<file path="src/rtl/fetch_stage.sv">
// =============================================================================
// fetch_stage
// -----------------------------------------------------------------------------
// Instruction-fetch (IF) stage of the 5-stage WISC pipeline. Holds the program
// counter, drives the instruction-memory address and owns the IF/ID pipeline
// register consumed by the decode stage. Conditional branches (B, opcode 4'hC)
// can be predicted with a table of 2-bit saturating counters.
//
// Optional feature (macro BHT_PREDICT_EN):
//   defined   : a 2^BHT_IDX_BITS-entry counter table, indexed by
//               PC[BHT_IDX_BITS:1], predicts B instructions. When the table
//               predicts taken, the PC jumps to the branch target.
//   undefined : no table. Every B is fetched not-taken and decode corrects it.
//               The Resolve* inputs are ignored.
//
// Ports:
//   clk            clock
//   rst            asynchronous reset, active-high
//   PCF            instruction-memory address (current PC)
//   InstrF         instruction returned for PCF in the same cycle
//   IMemReady      InstrF is valid this cycle (0 = cache miss, wait)
//   Stall          decode stall: hold the PC and IF/ID
//   BranchD        misprediction redirect from decode (overrides Stall)
//   BranchAddr     redirect target
//   ResolveValid   a B/BR was resolved in decode this cycle
//   ResolvePC      PC of the resolved branch
//   ResolveTaken   actual outcome of the resolved branch
//   InstructionD   IF/ID instruction
//   PCPlus2D       IF/ID PC+2
//   PredictedTaken IF/ID prediction bit
//   ValidD         1 = IF/ID holds a real instruction, 0 = bubble
// =============================================================================
module fetch_stage #(
    parameter int          BHT_IDX_BITS = 4,
    parameter logic [15:0] NOP_INSTR    = 16'h0000
) (
    input  logic        clk,
    input  logic        rst,
    output logic [15:0] PCF,
    input  logic [15:0] InstrF,
    input  logic        IMemReady,
    input  logic        Stall,
    input  logic        BranchD,
    input  logic [15:0] BranchAddr,
    input  logic        ResolveValid,
    input  logic [15:0] ResolvePC,
    input  logic        ResolveTaken,
    output logic [15:0] InstructionD,
    output logic [15:0] PCPlus2D,
    output logic        PredictedTaken,
    output logic        ValidD
);

    localparam logic [3:0] OP_B   = 4'hC;
    localparam logic [3:0] OP_HLT = 4'hF;

    // -------------------------------------------------------------------------
    // State registers
    // -------------------------------------------------------------------------
    logic [15:0] pc_reg,    pc_next;
    logic [15:0] instr_reg, instr_next;
    logic [15:0] pc2_reg,   pc2_next;
    logic        pred_reg,  pred_next;
    logic        valid_reg, valid_next;

    // -------------------------------------------------------------------------
    // Fetch datapath
    // -------------------------------------------------------------------------
    logic [15:0] pc_plus2;
    logic [15:0] branch_offset;
    logic [15:0] branch_target;
    logic        is_b;
    logic        is_hlt;
    logic        pred_f;

    // 16-bit adders wrap naturally, giving the mod 2^16 PC arithmetic.
    assign pc_plus2      = pc_reg + 16'd2;
    assign branch_offset = {{6{InstrF[8]}}, InstrF[8:0], 1'b0};
    assign branch_target = pc_plus2 + branch_offset;
    assign is_b          = (InstrF[15:12] == OP_B);
    assign is_hlt        = (InstrF[15:12] == OP_HLT);

`ifdef BHT_PREDICT_EN
    // -------------------------------------------------------------------------
    // Branch history table: 2-bit saturating counters, reset weakly not-taken.
    // A read and an update of the same entry in one cycle return the old
    // value; the new value is seen from the following cycle.
    // -------------------------------------------------------------------------
    localparam int BHT_ENTRIES = 1 << BHT_IDX_BITS;

    logic [1:0]              bht_reg [0:BHT_ENTRIES-1];
    logic [BHT_IDX_BITS-1:0] fetch_idx;
    logic [BHT_IDX_BITS-1:0] resolve_idx;
    logic [1:0]              cnt_cur;
    logic [1:0]              cnt_next;
    logic                    unused_resolve_bits;

    // Bit 0 of a PC is always zero, so it never takes part in the index.
    assign fetch_idx   = pc_reg[BHT_IDX_BITS:1];
    assign resolve_idx = ResolvePC[BHT_IDX_BITS:1];
    assign cnt_cur     = bht_reg[resolve_idx];
    assign unused_resolve_bits = ^{ResolvePC[15:BHT_IDX_BITS+1], ResolvePC[0]};

    always_comb begin
        cnt_next = cnt_cur;
        if (ResolveTaken) begin
            if (cnt_cur != 2'b11) begin
                cnt_next = cnt_cur + 2'b01;
            end
        end else begin
            if (cnt_cur != 2'b00) begin
                cnt_next = cnt_cur - 2'b01;
            end
        end
    end

    // Updates are independent of the fetch pipeline: they proceed through
    // stalls, memory waits and redirects.
    always_ff @(posedge clk or posedge rst) begin
        if (rst) begin
            for (int i = 0; i < BHT_ENTRIES; i++) begin
                bht_reg[i] <= 2'b01;
            end
        end else if (ResolveValid) begin
            bht_reg[resolve_idx] <= cnt_next;
        end
    end

    // Prediction needs a valid B word; the counter's MSB is the direction.
    assign pred_f = is_b & IMemReady & bht_reg[fetch_idx][1];
`else
    // No predictor: B is always fetched not-taken, resolution is ignored.
    logic unused_resolve;
    logic unused_target;

    assign unused_resolve = ^{ResolveValid, ResolvePC, ResolveTaken};
    assign unused_target  = ^{branch_target, is_b};
    assign pred_f         = 1'b0;
`endif

    // -------------------------------------------------------------------------
    // Next-state selection, highest priority first:
    // redirect, stall, memory wait, halt, normal fetch.
    // -------------------------------------------------------------------------
    always_comb begin
        pc_next    = pc_reg;
        instr_next = instr_reg;
        pc2_next   = pc2_reg;
        pred_next  = pred_reg;
        valid_next = valid_reg;

        if (BranchD) begin
            // Redirect wins even over a stall: the stalled instruction in
            // IF/ID is on the wrong path and gets squashed.
            pc_next    = BranchAddr;
            instr_next = NOP_INSTR;
            pc2_next   = 16'h0000;
            pred_next  = 1'b0;
            valid_next = 1'b0;
        end else if (Stall) begin
            // Hold everything (defaults).
        end else if (!IMemReady) begin
            // Cache miss: keep asking for the same PC, push a bubble.
            instr_next = NOP_INSTR;
            pc2_next   = 16'h0000;
            pred_next  = 1'b0;
            valid_next = 1'b0;
        end else if (is_hlt) begin
            // HLT parks the PC so it is re-fetched until decode redirects.
            instr_next = InstrF;
            pc2_next   = pc_plus2;
            pred_next  = 1'b0;
            valid_next = 1'b1;
        end else begin
            instr_next = InstrF;
            pc2_next   = pc_plus2;
            pred_next  = pred_f;
            valid_next = 1'b1;
            pc_next    = pred_f ? branch_target : pc_plus2;
        end
    end

    always_ff @(posedge clk or posedge rst) begin
        if (rst) begin
            pc_reg    <= 16'h0000;
            instr_reg <= NOP_INSTR;
            pc2_reg   <= 16'h0000;
            pred_reg  <= 1'b0;
            valid_reg <= 1'b0;
        end else begin
            pc_reg    <= pc_next;
            instr_reg <= instr_next;
            pc2_reg   <= pc2_next;
            pred_reg  <= pred_next;
            valid_reg <= valid_next;
        end
    end

    assign PCF            = pc_reg;
    assign InstructionD   = instr_reg;
    assign PCPlus2D       = pc2_reg;
    assign PredictedTaken = pred_reg;
    assign ValidD         = valid_reg;

endmodule

</file>
<file path="config.mk">
export PLATFORM = ihp-sg13g2
export DESIGN_NAME = fetch_stage
export DESIGN_NICKNAME = d
export VERILOG_FILES = /design/src/rtl/fetch_stage.sv
export SDC_FILE = /design/constraint.sdc
export NUM_CORES = 1
export LEC_CHECK = 0
export BUFFER_PORTS_ARGS = -buffer_cell sg13g2_buf_2
export CORE_MARGIN = 22
export CORE_UTILIZATION = 50
export CTS_CLUSTER_SIZE = 4
export DETAILED_ROUTE_END_ITERATION = 8
export PLACE_DENSITY = 0.82
export SLEW_MARGIN = 30
export SYNTH_ARGS = -nofsm -noshare
export SYNTH_HDL_FRONTEND = slang
export SYNTH_SLANG_ARGS = --single-unit
</file>
<file path="constraint.sdc">
create_clock -name clk -period 3.6 [get_ports clk]
set_input_delay 0.18 -clock clk [delete_from_list [all_inputs] [get_ports clk]]
set_output_delay 0.18 -clock clk [all_outputs]
set_load 0.01 [all_outputs]
</file>
==> After elaboration in Yosys (flattened, before gate mapping) <==
Index checks and enable logic that the tools add are counted.
{ "totals": {"ramBits": 0, "reg_bits": 50, "memories": 0, "romBits": 0, "latch_bits": 0, "inputBits": 55, "out_inout_bits": 50} }
{ "classes": {"magnitude_cmp": 0, "n_eq_ne": 3, "n_bitwise": 0, "reduce_logical": 2, "n_div": 0, "mux": 15, "add_sub_neg": 1, "mul": 0, "shift": 0} }
{ "op_table": {"columns": ["op", "n"], "rows": [
  ["2-to-1 mux 16 bit", 10],
  ["adder 16 x 2 -> 16 bit, second input constant", 1],
  ["2-to-1 mux 1 bit", 5],
  ["equality test 4 bit, second input constant", 1],
  ["AND reduction 3 bit", 1],
  ["!= test 2 x 1 -> 1 bit, second input constant", 1],
  ["!= test 2 bit, second input constant", 1],
  ["nonzero test 2 bit", 1]
]} }

==> Longest topological paths before layout <==
Gate-level depths: netlist (run 1).
{ "depth": {"word_depth": 5, "depth_mapped": 6, "depth_no_buf": 4} }

==> Worst setup path after synthesis (run 1) <==
No wires, ideal clock.
{ "synth_path": {"kind": "register to register", "from": "register pc_reg[1], in the netlist PCF[1]", "to": "register pc_reg[13], in the netlist PCF[13]", "setup_time_ps": 122, "stages_incl_launch_ff": 7, "setup_slack_ps": 2511, "t_arrival_ps": 967, "cell_sequence": "dfrbpq_1 > buf_8 > nand4_1 > buf_4 > nor4_2 > mux2_1 > nand2b_1"} }
{ "synth_between": {"elab_chain_cells": 5} }
{ "synth_lines": {"columns": ["element", "line_no", "source"], "rows": [
  ["start, declared", "60", "logic [15:0] pc_reg, pc_next;"],
  ["start signal, assigned", "191", "pc_reg <= pc_next;"],
  ["adder 16 x 2 -> 16 bit", "77", "assign pc_plus2 = pc_reg + 16'd2;"],
  ["2-to-1 mux 16 bit", "168", "end else if (is_hlt) begin"],
  ["2-to-1 mux 16 bit", "162", "end else if (!IMemReady) begin"],
  ["2-to-1 mux 16 bit", "160", "end else if (Stall) begin"],
  ["2-to-1 mux 16 bit", "152", "if (BranchD) begin"]
]} }
No other way between the ends. The select of a mux whose other input is x is not followed.
A chain may end at the register's enable or synchronous reset.

==> Final worst setup path (run 1) <==
{ "layout_path": {"from": "register pc_reg[2], in the netlist PCF[2]", "to": "register pc_reg[15], in the netlist PCF[15]"} }
The elaborated chain is that of the path after synthesis.

==> results.txt, run 1 <==
The number of storage elements in the synthesis netlist came out at 49. The share of synthesized area occupied by flip-flops and latches came out at 0.545. The endpoint identified for the worst register-to-register timing path is PCF[15].

The xor and xnor area share after synthesis is 0.0593. For this run, global-route usage on Metal2 was measured as 0.179. The hold buffer count at cts came out at 0. The half-perimeter wire length after placement came out at 7.64 mm. The number of buffers created by CTS is 9. The beginning of the worst hold path is BranchAddr[5]. The worst setup path is of the reg -> reg kind. The chip height came out at 138 µm.

The top-level I/O count is 105. The number of max-slew violations in the final report was 0. In this run the static leakage power is 219 nW. Entering global routing, the biggest net connects 9 pins. The die covers 19,000 µm². The sequential cell area in the final layout is approximately 2400 µm².

The via count of the routed design is approximately 2,100. Synthesis handed over a netlist of 259 instances. The Metal3 usage came out at 0.101. The number of fill cells in the layout came out at 464. In the final layout, the multi-input gates occupy 1710 µm². From synthesis to final layout, the design area changed by 22.1%. The compound-cell area share of the yosys netlist came to 0.116. The number of port buffers is 85. The number of instances on the worst hold path came out at 3. The initial detailed-routing violation count came out at 101. By area the synthesized netlist is led by dfrbpq_1 55%, a22oi_1 7.1%, nand2_1 5.4%. For this design, the sink count on the clock tree is between 40 and 50. The clock-pin slew reported for the worst setup and hold paths after clock tree synthesis came out at 0.05 ns. The post-cts resize count came out at 0.

The diode insertion count for antenna repair is 0. The multiplexer area fraction after synthesis is 0.00824. The tightest hold path in the finished design has a slack of 0.116 ns.

The synthesized netlist net count came out at 314. The number of max-fanout violations in the final report came out at 0. The total setup violations reported at the end of the flow is 0. The minimum clock period is 1.41 ns. Of the available clock period, the critical path in the final layout requires 0.391. In this run the worst path has a maximum fanout of 8.

The total routing usage reported by global routing is 0.0676. Setup repair after global routing left no endpoint under its margin. Power spread over the standard cell area amounts to between 200 and 250 nW/µm². The share of the synthesized area in the top cell type came out at 0.545. The vias per cell came out at 5.76. The global-route congestion overflow total is 0. The most used flip-flop cell after synthesis is dfrbpq_1. CTS placed an instance of buf_4 at the clock tree root.

After detailed routing, the number of remaining DRC violations is 0. Of the cells placed in the final design, the portion with a size suffix greater than 1 is 0.264. The path class of the tightest hold or removal check is in -> reg.

The warning count from the yosys run came out at 1. The worst setup path is captured at a flop. Once the clock tree was built, the setup fixing pass inserted 0 buffers. Counting instances in the post-synthesis netlist gives the leading cell types as 49 x dfrbpq_1, 33 x nand2_1, 29 x a22oi_1. The cell area after synthesis came out at 4410 µm². Summed over all instances, the cell type with the most area after synthesis is dfrbpq_1. The mean instance size in the synthesized netlist is 17.0 µm². For this run, global-route usage on Metal4 was measured as 0.

The setup slack on the worst flop-to-flop path came out at 2.19 ns. Clock latency on the worst-skew pair, taken at its later pin, is 0.23 ns. The sort of element at the start of the critical path is a flop.

The run finished with clean final reports. The total count of hold-check failures in the final report is 0. The number of maximum-capacitance constraint violations came out at 0. Measured in cells, the most critical reg-to-reg path has a length of 5. The worst-case IR drop observed on VDD is 2360 µV. For hold timing, the worst endpoint is PCF[5]. The last weighted congestion value of the routability-driven placer came out at between 0.5 and 0.6. The first global-routing pass estimated 14.5 mm of wire.

The routed wire length per instance is 25.5 µm. The post-detailed-route count of antenna-violating nets came out at 0. The global routing stage identified its most utilized layer as Metal2. TritonCTS built the clock tree.

The number of core rows is 24. At the pin with the least slew margin, the transition time is between 0.3 and 0.4 ns. The floorplan die width is 138 µm. The dominant combinational cell family by area after synthesis is simple AND/OR/NAND/NOR gates. The count of TritonRoute iterations in the first routing pass came out at 4. Static timing analysis puts the maximum clock frequency at 710 MHz. The most common cell in the synthesized netlist is dfrbpq_1.

The effective utilization at floorplan came out at 0.519. The number of antenna violations at the first check in global routing is 0. The routed design has roughly 9.4 mm of wire. Between clock sinks in the finished design, the worst skew comes to between 0.005 and 0.006 ns. Synthesis instantiated 30 different standard cells from the library. The maximum count of clock buffers along a single path came out at 2. The number of tap instances is 0. The number of nets at the end of the flow came out at ~420. The critical path data arrival time came out at around 1.5 ns. The H-tree depth is 3.

The area of the core came out at 8490 µm². The worst pin sits at a relative slew slack of 0.845. The simple-gate share of the synthesized area is 0.205. The final total negative setup slack is 0 ns. The required time of the worst setup path is roughly 3.7 ns.

The startpoint identified for the worst register-to-register timing path is PCF[2]. The via count of the first global-routing pass came out at 2,191.
==> cells in the final DEF, fill, tap and decap left out, types with 2 or more instances in the layout <==
cell type  count
a22oi_1       29
a21o_1         2
a21oi_1        2
mux2_1         2
nor2_1         6
xor2_1         5
or4_1          5
xnor2_1       13
buf_2         85
and2_1         2
o21ai_1       17
buf_1         24
nand4_1        6
nor3_1         6
nand2b_1       2
nand3_1       15
nor4_1         4
buf_4          9
inv_1         33
dfrbpq_1      49
nor2b_1       10
and4_1         2
nor4_2         2
nand2_1       33
==> registers in the layout, indices dropped and copies added (netlist names) <==
name and cells:
ValidD 1, PCF 16, InstructionD 16, PCPlus2D 16
==> cell type report <==
type / count / share of cell area
flip-flops and latches: 49 / 0.446
multi-input cells: 167 / 0.319
repair buffers: 109 / 0.176
inverters: 26 / 0.0263
clock buffers: 9 / 0.0243
clock inverters: 7 / 0.00709
tie cells: 1 / 0.00135
==> layer usage <==
metal | wire length [µm] | vias up
Metal1 | - | 1142
Metal2 | 5210 | 946
Metal3 | 3970 | 31
Metal4 | 184 | 0
Metal5 | 0 | -
==> worst max-delay path, cell delays in order (launching register included) <==
cell	delay, ns
dfrbpq_1	0.27
nand4_1	0.30
buf_1	0.21
or3_1	0.24
or4_1	0.22
nand4_1	0.05
==> report_power, final <==
part           internal (mW)  switching, mW
clock                 0.0980          0.120
combinational         0.0603         0.0668
sequential             0.772         0.0241
==> how the worst max path moves through the flow <==
stage / start / endpoint / slack (ns) / cells past startpoint
2_1_floorplan: rst / InstructionD[0] / 2.36 / 1
3_3_place_gp: PCF[2] / PCF[13] / 2.25 / 5
3_5_place_dp: PCF[2] / PCF[15] / 2.21 / 5
4_1_cts: PCF[2] / PCF[15] / 2.19 / 5
5_1_grt: PCF[2] / PCPlus2D[14] / 2.09 / 5
6_report: PCF[2] / PCF[15] / 2.19 / 5
==> cell families after synthesis <==
group | after synthesis
multiplexers | 2
XOR/XNOR | 18
AO/OA/AOI/OAI | 50
buffers and inverters | 42
flip-flops | 49
AND/OR/NAND/NOR | 97
other | 1
==> through the flow <==
step                instances  area, µm²   util  power, mW  setup slack [ns]
floorplan                 259       4410      -      0.874              2.36
global placement          352       5210  0.613      0.931              2.25
detailed placement        352       5210  0.613      0.935              2.21
CTS                       368       5380  0.633       1.15              2.19
global route              368       5380  0.633       1.18              2.09
finish                    368       5380  0.633       1.14              2.19
Note: power is estimated with default switching activity, not from simulation.
==> run 2, diff against run 1 <==
Clock period 3.6 ns to 1.4 ns, I/O delays scaled along.
==> run 2 against run 1 <==
Compared with the run above:
- sequential share of layout area shrank 1.1 points
- total power grew to 2.6 times the previous value
- clock skew increased by 0.0033 ns
- first-iteration DRC count rose by 30%
==> results.txt, run 2 (same netlist as run 1, synthesis figures left out) <==
The flow ran to the end, and the final reports show no timing, DRC or antenna violations. The relative slew slack is 0.885 (+0.0393). The sort of element at the start of the critical path is a flop. The vias per cell came out at 5.86 (+1.7%). The area of the core came out at 8490 µm² (unchanged). The number of nets at the end of the flow is 430 (+2.9%). The chip height came out at 138 µm (unchanged).

The part of the power in combinational logic is 0.120 (+0.009). The area enclosed by the die boundary is 19,000 µm² (unchanged). The routed wire length per instance came out at 26.6 µm (+4.7%). The initial detailed-routing violation count was 131 (+30%). The minimum clock period came out at 1.27 ns (-0.140 ns).

The static power due to leakage came out at 217 nW (-0.76%). The number of maximum-capacitance constraint violations came to 0 (unchanged). The wire length reported by the detailed router is 10.1 mm (+8.1%). The total DRC errors in the routed layout was 0 (unchanged). The maximum number of pins on one net before global-route repair was 9 (unchanged). The number of fill cells in the layout is 434 (-6.5%). The diode insertion count for antenna repair is 0 (unchanged). The maximum count of clock buffers along a single path came out at 2 (unchanged). Leaving out fill and tap cells, the most frequent cell in the layout is buf_2.

The final worst hold slack is 0.0161 ns (-0.100 ns). The half-perimeter wire length after placement came out at 8.21 mm (+7.5%). The via count of the first global-routing pass is 2,325 (+6.1%). The buffer count from post-CTS setup fixing is 0 (unchanged). The worst reg-to-reg path cell count is 6 (+1).

The required time of the worst setup path is 1.51 ns (-2.19 ns). The most critical setup path has its startpoint at PCF[4]. The peak supply drop is 9260 µV (+290%). The number of core rows came out at 24 (unchanged). The last weighted congestion value of the routability-driven placer is 0.523 (-0.80%). The clock-pin slew reported for the worst setup and hold paths after clock tree synthesis is 0.05 ns (about the same).

The number of buffers created by CTS came out at 9 (unchanged). The cell sitting at the root of the clock tree is a buf_4. The clock network latency to the later pin of the worst-skew pair is 0.23 ns (about the same).

The clock share of power was 0.192 (about the same). Leaving out fill and tap cells, the most frequent cells in the layout are 88 x buf_2, 49 x dfrbpq_1, 33 x nand2_1, 33 x inv_1. The type of the worst min-delay path is in -> reg.

The critical register-to-register path startpoint is PCF[4]. The period utilization was 0.906 (+0.515). TritonCTS built the clock tree. The via count of the routed design was 2,226 (+5.0%). The power density of the placed cells came out at 538 nW/µm² (+150%).

The critical path data arrival time was 1.38 ns (-0.13 ns). The slew of the pin with the lowest slew margin is 0.289 ns (-0.0986 ns). The total power was 2.97 mW (+160%). The final total negative setup slack is 0 ns (unchanged). The number of max-slew violations in the final report was 0 (unchanged).

The top fanout value on the critical path is 8 (unchanged). The fraction of final layout cells sized beyond drive strength 1 is 0.266 (+0.00220). The worst register-to-register path ends at PCPlus2D[15].

The switching power is 562 µW (+170%). The number of port buffers is 85 (unchanged). The wire length of the first global-routing pass was 15.8 mm (+8.9%). The number of max-fanout violations in the final report came out at 0 (unchanged). The number of tap instances is 0 (unchanged). The number of placed instances, taps included came out at 361 (+2.6%).

The type of element capturing the critical path is a flop. The internal power summed over all cells is 2.41 mW (+160%). The effective utilization at floorplan came out at 0.519 (unchanged). The total setup violations reported at the end of the flow is 0 (unchanged). The net switching share of the total power was 0.189 (+0.00500). The count of placed standard cells in the final layout, fillers left out is 380 (+3.3%). The count of TritonRoute iterations in the first routing pass is 4 (unchanged).

The maximum clock rate came to 789 MHz (+11%). The total count of hold-check failures in the final report is 0 (unchanged). The H-tree depth is 3 (unchanged). The portion of total power attributed to sequential cells is 0.688 (-0.010). The synthesis-to-finish area growth is 25.2%. The clock tree skew after final layout is 0.00870 ns (+0.00332 ns).

The number of clock sinks seen by CTS is 49 (unchanged). The number of antenna violations at the first check in global routing came out at 0 (unchanged). The worst setup path is of the reg -> reg kind.

The global-route congestion overflow total came out at 0 (unchanged). The end point of the critical path is PCPlus2D[15]. The total routing usage reported by global routing is 0.0743 (+0.00676). The top-level I/O count is 105 (unchanged). The setup slack on the worst flop-to-flop path came out at 0.13 ns (-2.06 ns). The floorplan die width came to 138 µm (unchanged). Setup repair after global routing left no endpoint under its margin. The post-detailed-route count of antenna-violating nets came out at 0 (unchanged).
## run 2: worst min-delay path by stage
stage	startpoint	cells past startpoint	end	slack [ns]
final	BranchAddr[5]	3	PCF[5]	0.02
after global routing	BranchAddr[11]	3	PCF[11]	0.002
after CTS	BranchAddr[5]	3	PCF[5]	0.007
after detailed placement	BranchAddr[1]	3	PCF[1]	0.24
after global placement	BranchAddr[2]	3	PCF[2]	0.24
after floorplan	BranchAddr[1]	2	PCF[1]	0.17
## run 2: cell type report
class | instances | area, µm² | share of cell area
tie cells | 1 | 7.26 | 0.00132
repair buffers | 121 | 1080 | 0.196
flip-flops and latches | 49 | 2400 | 0.435
clock inverters | 7 | 38.1 | 0.00691
clock buffers | 9 | 131 | 0.0237
multi-input cells | 167 | 1710 | 0.311
inverters | 26 | 142 | 0.0257
## run 2: metal layers
metal	wire length, µm	share of wire	global-route usage
Metal2	5810	0.57	0.202
Metal3	4110	0.41	0.107
Metal4	207	0.020	0
Metal5	0	0	0
## run 2: power by group through the flow
| stage | logic, mW | registers [mW] | clock network, mW |
|---|---|---|---|
| floorplan | 0.168 | 2.08 | 0 |
| global placement | 0.341 | 2.06 | 0 |
| detailed placement | 0.351 | 2.07 | 0 |
| CTS | 0.359 | 2.04 | 0.581 |
| global route | 0.393 | 2.05 | 0.626 |
| finish | 0.356 | 2.04 | 0.569 |
## run 2: repair_timing
action,CTS,global route
hold buffers,3,0
setup endpoints to repair,0,0
endpoints found under the hold margin,2,0
gates resized for setup,0,0
## run 2: worst max-delay path: stages, from the launching register on
cell and delay (ns):
dfrbpq_1 0.24, nand4_1 0.13, buf_1 0.19, buf_1 0.14, nor4_1 0.23, xnor2_1 0.15
o21ai_1 0.07
## run 2: metrics by stage
stage	instance area, µm²	setup WS, ns	util
floorplan	4410	0.265	-
global placement	5300	0.237	0.624
detailed placement	5300	0.164	0.624
CTS	5510	0.155	0.649
global route	5510	0.0637	0.649
finish	5510	0.132	0.649
==> run 3, diff against run 2 <==
Settings changed: PLACE_DENSITY 0.82 to not set, PLACE_DENSITY_LB_ADDON set to 0.12.
==> run 3 against run 2 <==
Compared with the run above:
- sequential share of layout area is 0.19 points lower
- core utilization up 0.28 points
- critical path type unchanged
- worst setup slack improved by 0.044 ns
- sequential power is essentially flat
- highest routed layer unchanged
- first-iteration DRC count decreased by 19%
- cell area increased by 0.43%
- combinational power fell by 3%
==> results.txt, run 3 (same netlist as run 1, synthesis figures left out) <==
The total count of hold-check failures in the final report is 0 (unchanged). The number of max-fanout violations in the final report came out at 0 (unchanged). The clock-pin slew reported for the worst setup and hold paths after clock tree synthesis came out at 0.05 ns (about the same). The critical-path cell with the highest stage delay is dfrbpq_1. The worst hold path begins at BranchAddr[11]. The detailed-routed wire length on Metal3 came out at 4.11 mm (about the same).

The static power due to leakage is 210 nW (-3.4%). The minimum clock period came to 1.22 ns (-0.0437 ns). The fraction of final layout cells sized beyond drive strength 1 is 0.263 (-0.00277). The period utilization is 0.874 (-0.0312). The top fanout value on the critical path came out at 7 (-1).

The utilization after layout came out at 0.652 (+0.00278). The net switching share of the total power came out at 0.186 (-0.00358). The final total negative setup slack is 0 ns (unchanged). The number of tap instances is 0 (unchanged). The hold buffer count at cts came to 3 (unchanged). The CTS tree is done. The relative slew slack is 0.873 (-0.0116). The global-route congestion overflow total was 0 (unchanged). The peak supply drop is 7460 µV (-19%). The vias per cell is 5.67 (-3.1%).

The worst setup path is captured at a flop. The post-detailed-route count of antenna-violating nets came out at 0 (unchanged). The most critical setup path has its startpoint at PCF[2].

In this run the critical register-to-register path is launched from PCF[2]. The number of nets at the end of the flow came to 434 (+0.93%). The total setup violations reported at the end of the flow came to 0 (unchanged). The switching power came out at 549 µW (-2.4%). The number of fill cells in the layout is 461 (+6.2%). The floorplan die width is 138 µm (unchanged). The area enclosed by the die boundary came out at 19,000 µm² (unchanged).

The number of maximum-capacitance constraint violations came out at 0 (unchanged). The diode insertion count for antenna repair was 0 (unchanged). The number of placed instances, taps included is 364 (+0.83%). The number of max-slew violations in the final report is 0 (unchanged).

The pre-CTS worst setup slack came out at 0.191 ns (+0.0268 ns). The run finished with clean final reports. Leaving out fill and tap cells, the most frequent cells in the layout are 89 x buf_2, 49 x dfrbpq_1, 33 x nand2_1, 33 x inv_1, 32 x buf_1. The number of core rows is 24 (unchanged).

The power density of the placed cells is 533 nW/µm² (-0.92%). The area of the core was 8490 µm² (unchanged). The half-perimeter wire length after placement is 7.75 mm (-5.6%). The H-tree depth came out at 3 (unchanged). The via count of the first global-routing pass is 2,307 (-0.77%). The total routing usage reported by global routing came to 0.0698 (-0.00451).

The maximum clock rate was 817 MHz (+3.6%). Setup repair after global routing left no endpoint under its margin. The slew of the pin with the lowest slew margin came out at 0.318 ns (+0.0291 ns). The part of the power in combinational logic came out at 0.117 (-0.003).

The post-cts resize count is 0 (unchanged). The wire length of the first global-routing pass was 14.9 mm (-5.3%). The buffer and inverter count on the worst path came out at 2 (unchanged).

The library cell used most frequently in the layout, excluding fill and tap cells, is buf_2. The number of antenna violations at the first check in global routing is 0 (unchanged). The critical path data arrival time is 1.33 ns (-0.05 ns). The top-level I/O count is 105 (unchanged). The largest stage delay on the critical path came out at 0.27 ns (+0.03 ns). The initial detailed-routing violation count came to 106 (-19%). The total cell area at the placement stage is 5300 µm² (+0.14%). The total DRC errors in the routed layout is 0 (unchanged).

The portion of total power attributed to sequential cells is 0.693 (+0.005). The number of buffers created by CTS came out at 9 (unchanged). The count of placed standard cells in the final layout, fillers left out came out at 384 (+1.1%). The count of TritonRoute iterations in the first routing pass came out at 4 (unchanged). The wire length reported by the detailed router came out at 9.58 mm (-5.4%). The final worst hold slack came out at 0.0188 ns (+0.00270 ns). The clock share of power came out at 0.190 (-0.002). The worst hold path belongs to the class in -> reg. The critical path goes through nand4_1 -> buf_2 -> buf_1 -> nor4_1 -> xnor2_1 -> o21ai_1. The total power was 2.95 mW (-0.50%). The least setup slack across all paths after layout came to 0.176 ns (+0.0437 ns). The clock network latency to the later pin of the worst-skew pair came out at 0.23 ns (about the same).

The worst setup path is launched from a flop. The via count of the routed design came out at 2,179 (-2.1%). The clock tree skew after final layout is 0.00759 ns (-0.00111 ns). The effective utilization at floorplan came out at 0.519 (unchanged).

The synthesis-to-finish area growth came out at 25.7%. The number of port buffers was 85 (unchanged). The chip height is 138 µm (unchanged). The internal power summed over all cells came out at 2.40 mW (about the same). The Metal2 layer wirelength in the final routing came out at 5.38 mm (-7.5%). The last weighted congestion value of the routability-driven placer came to 0.520 (-0.69%). The post-layout instance area is 5540 µm² (+0.43%). The required time of the worst setup path is 1.51 ns (about the same).

The buffer count from post-CTS setup fixing came to 0 (unchanged). The kind of critical path is reg -> reg. The Metal4 wire length is 96 µm (-54%). The number of clock sinks seen by CTS is 49 (unchanged). The tree is rooted in a buf_4.

The routed wire length per instance is 24.9 µm (-6.4%). Broken down by cell family, the worst path's largest delay share belongs to simple AND/OR/NAND/NOR gates. The maximum count of clock buffers along a single path came out at 2 (unchanged).

The maximum number of pins on one net before global-route repair was 9 (unchanged).
## run 3: worst reg2reg max path: cells and delay by family (launching register included)
family,cells,stage delay [ns]
xor+xnor,1,0.14
flops,1,0.27
simple gates,2,0.36
compound gates,1,0.07
buf+inv,2,0.27
## run 3: final cells by class
| type | count | area (µm²) | share of cell area |
|---|---|---|---|
| Sequential cell | 49 | 2400 | 0.433 |
| Multi-Input combinational cell | 167 | 1710 | 0.310 |
| Timing Repair Buffer | 125 | 1100 | 0.200 |
| Inverter | 26 | 142 | 0.0256 |
| Clock buffer | 9 | 131 | 0.0236 |
| Clock inverter | 7 | 38.1 | 0.00688 |
| Tie cell | 1 | 7.26 | 0.00131 |
## run 3: power groups by stage
stage	Combinational (mW)	Clock [mW]	Sequential, mW
finish	0.346	0.562	2.05
global route	0.382	0.630	2.05
CTS	0.350	0.579	2.05
detailed placement	0.344	0	2.07
global placement	0.338	0	2.07
floorplan	0.168	0	2.08
## run 3: routing by layer
layer   part of all wire  global-route usage  vias up
Metal1                 -                   -     1177
Metal2              0.56               0.181      980
Metal3              0.43               0.106       22
Metal4             0.010             0.00195        0
Metal5                 0                   0        -
## run 3: worst paths after layout
kind	depth (start not counted)	end	slack, ns
worst max-delay path	6	PCPlus2D[15]	0.18
worst min-delay path	3	PCF[11]	0.02
worst max register to register	6	PCPlus2D[15]	0.18
worst min register to register	2	PCPlus2D[10]	0.29
max in group asynchronous	4	PCPlus2D[10]	0.77
min in group asynchronous	2	PCPlus2D[5]	0.14
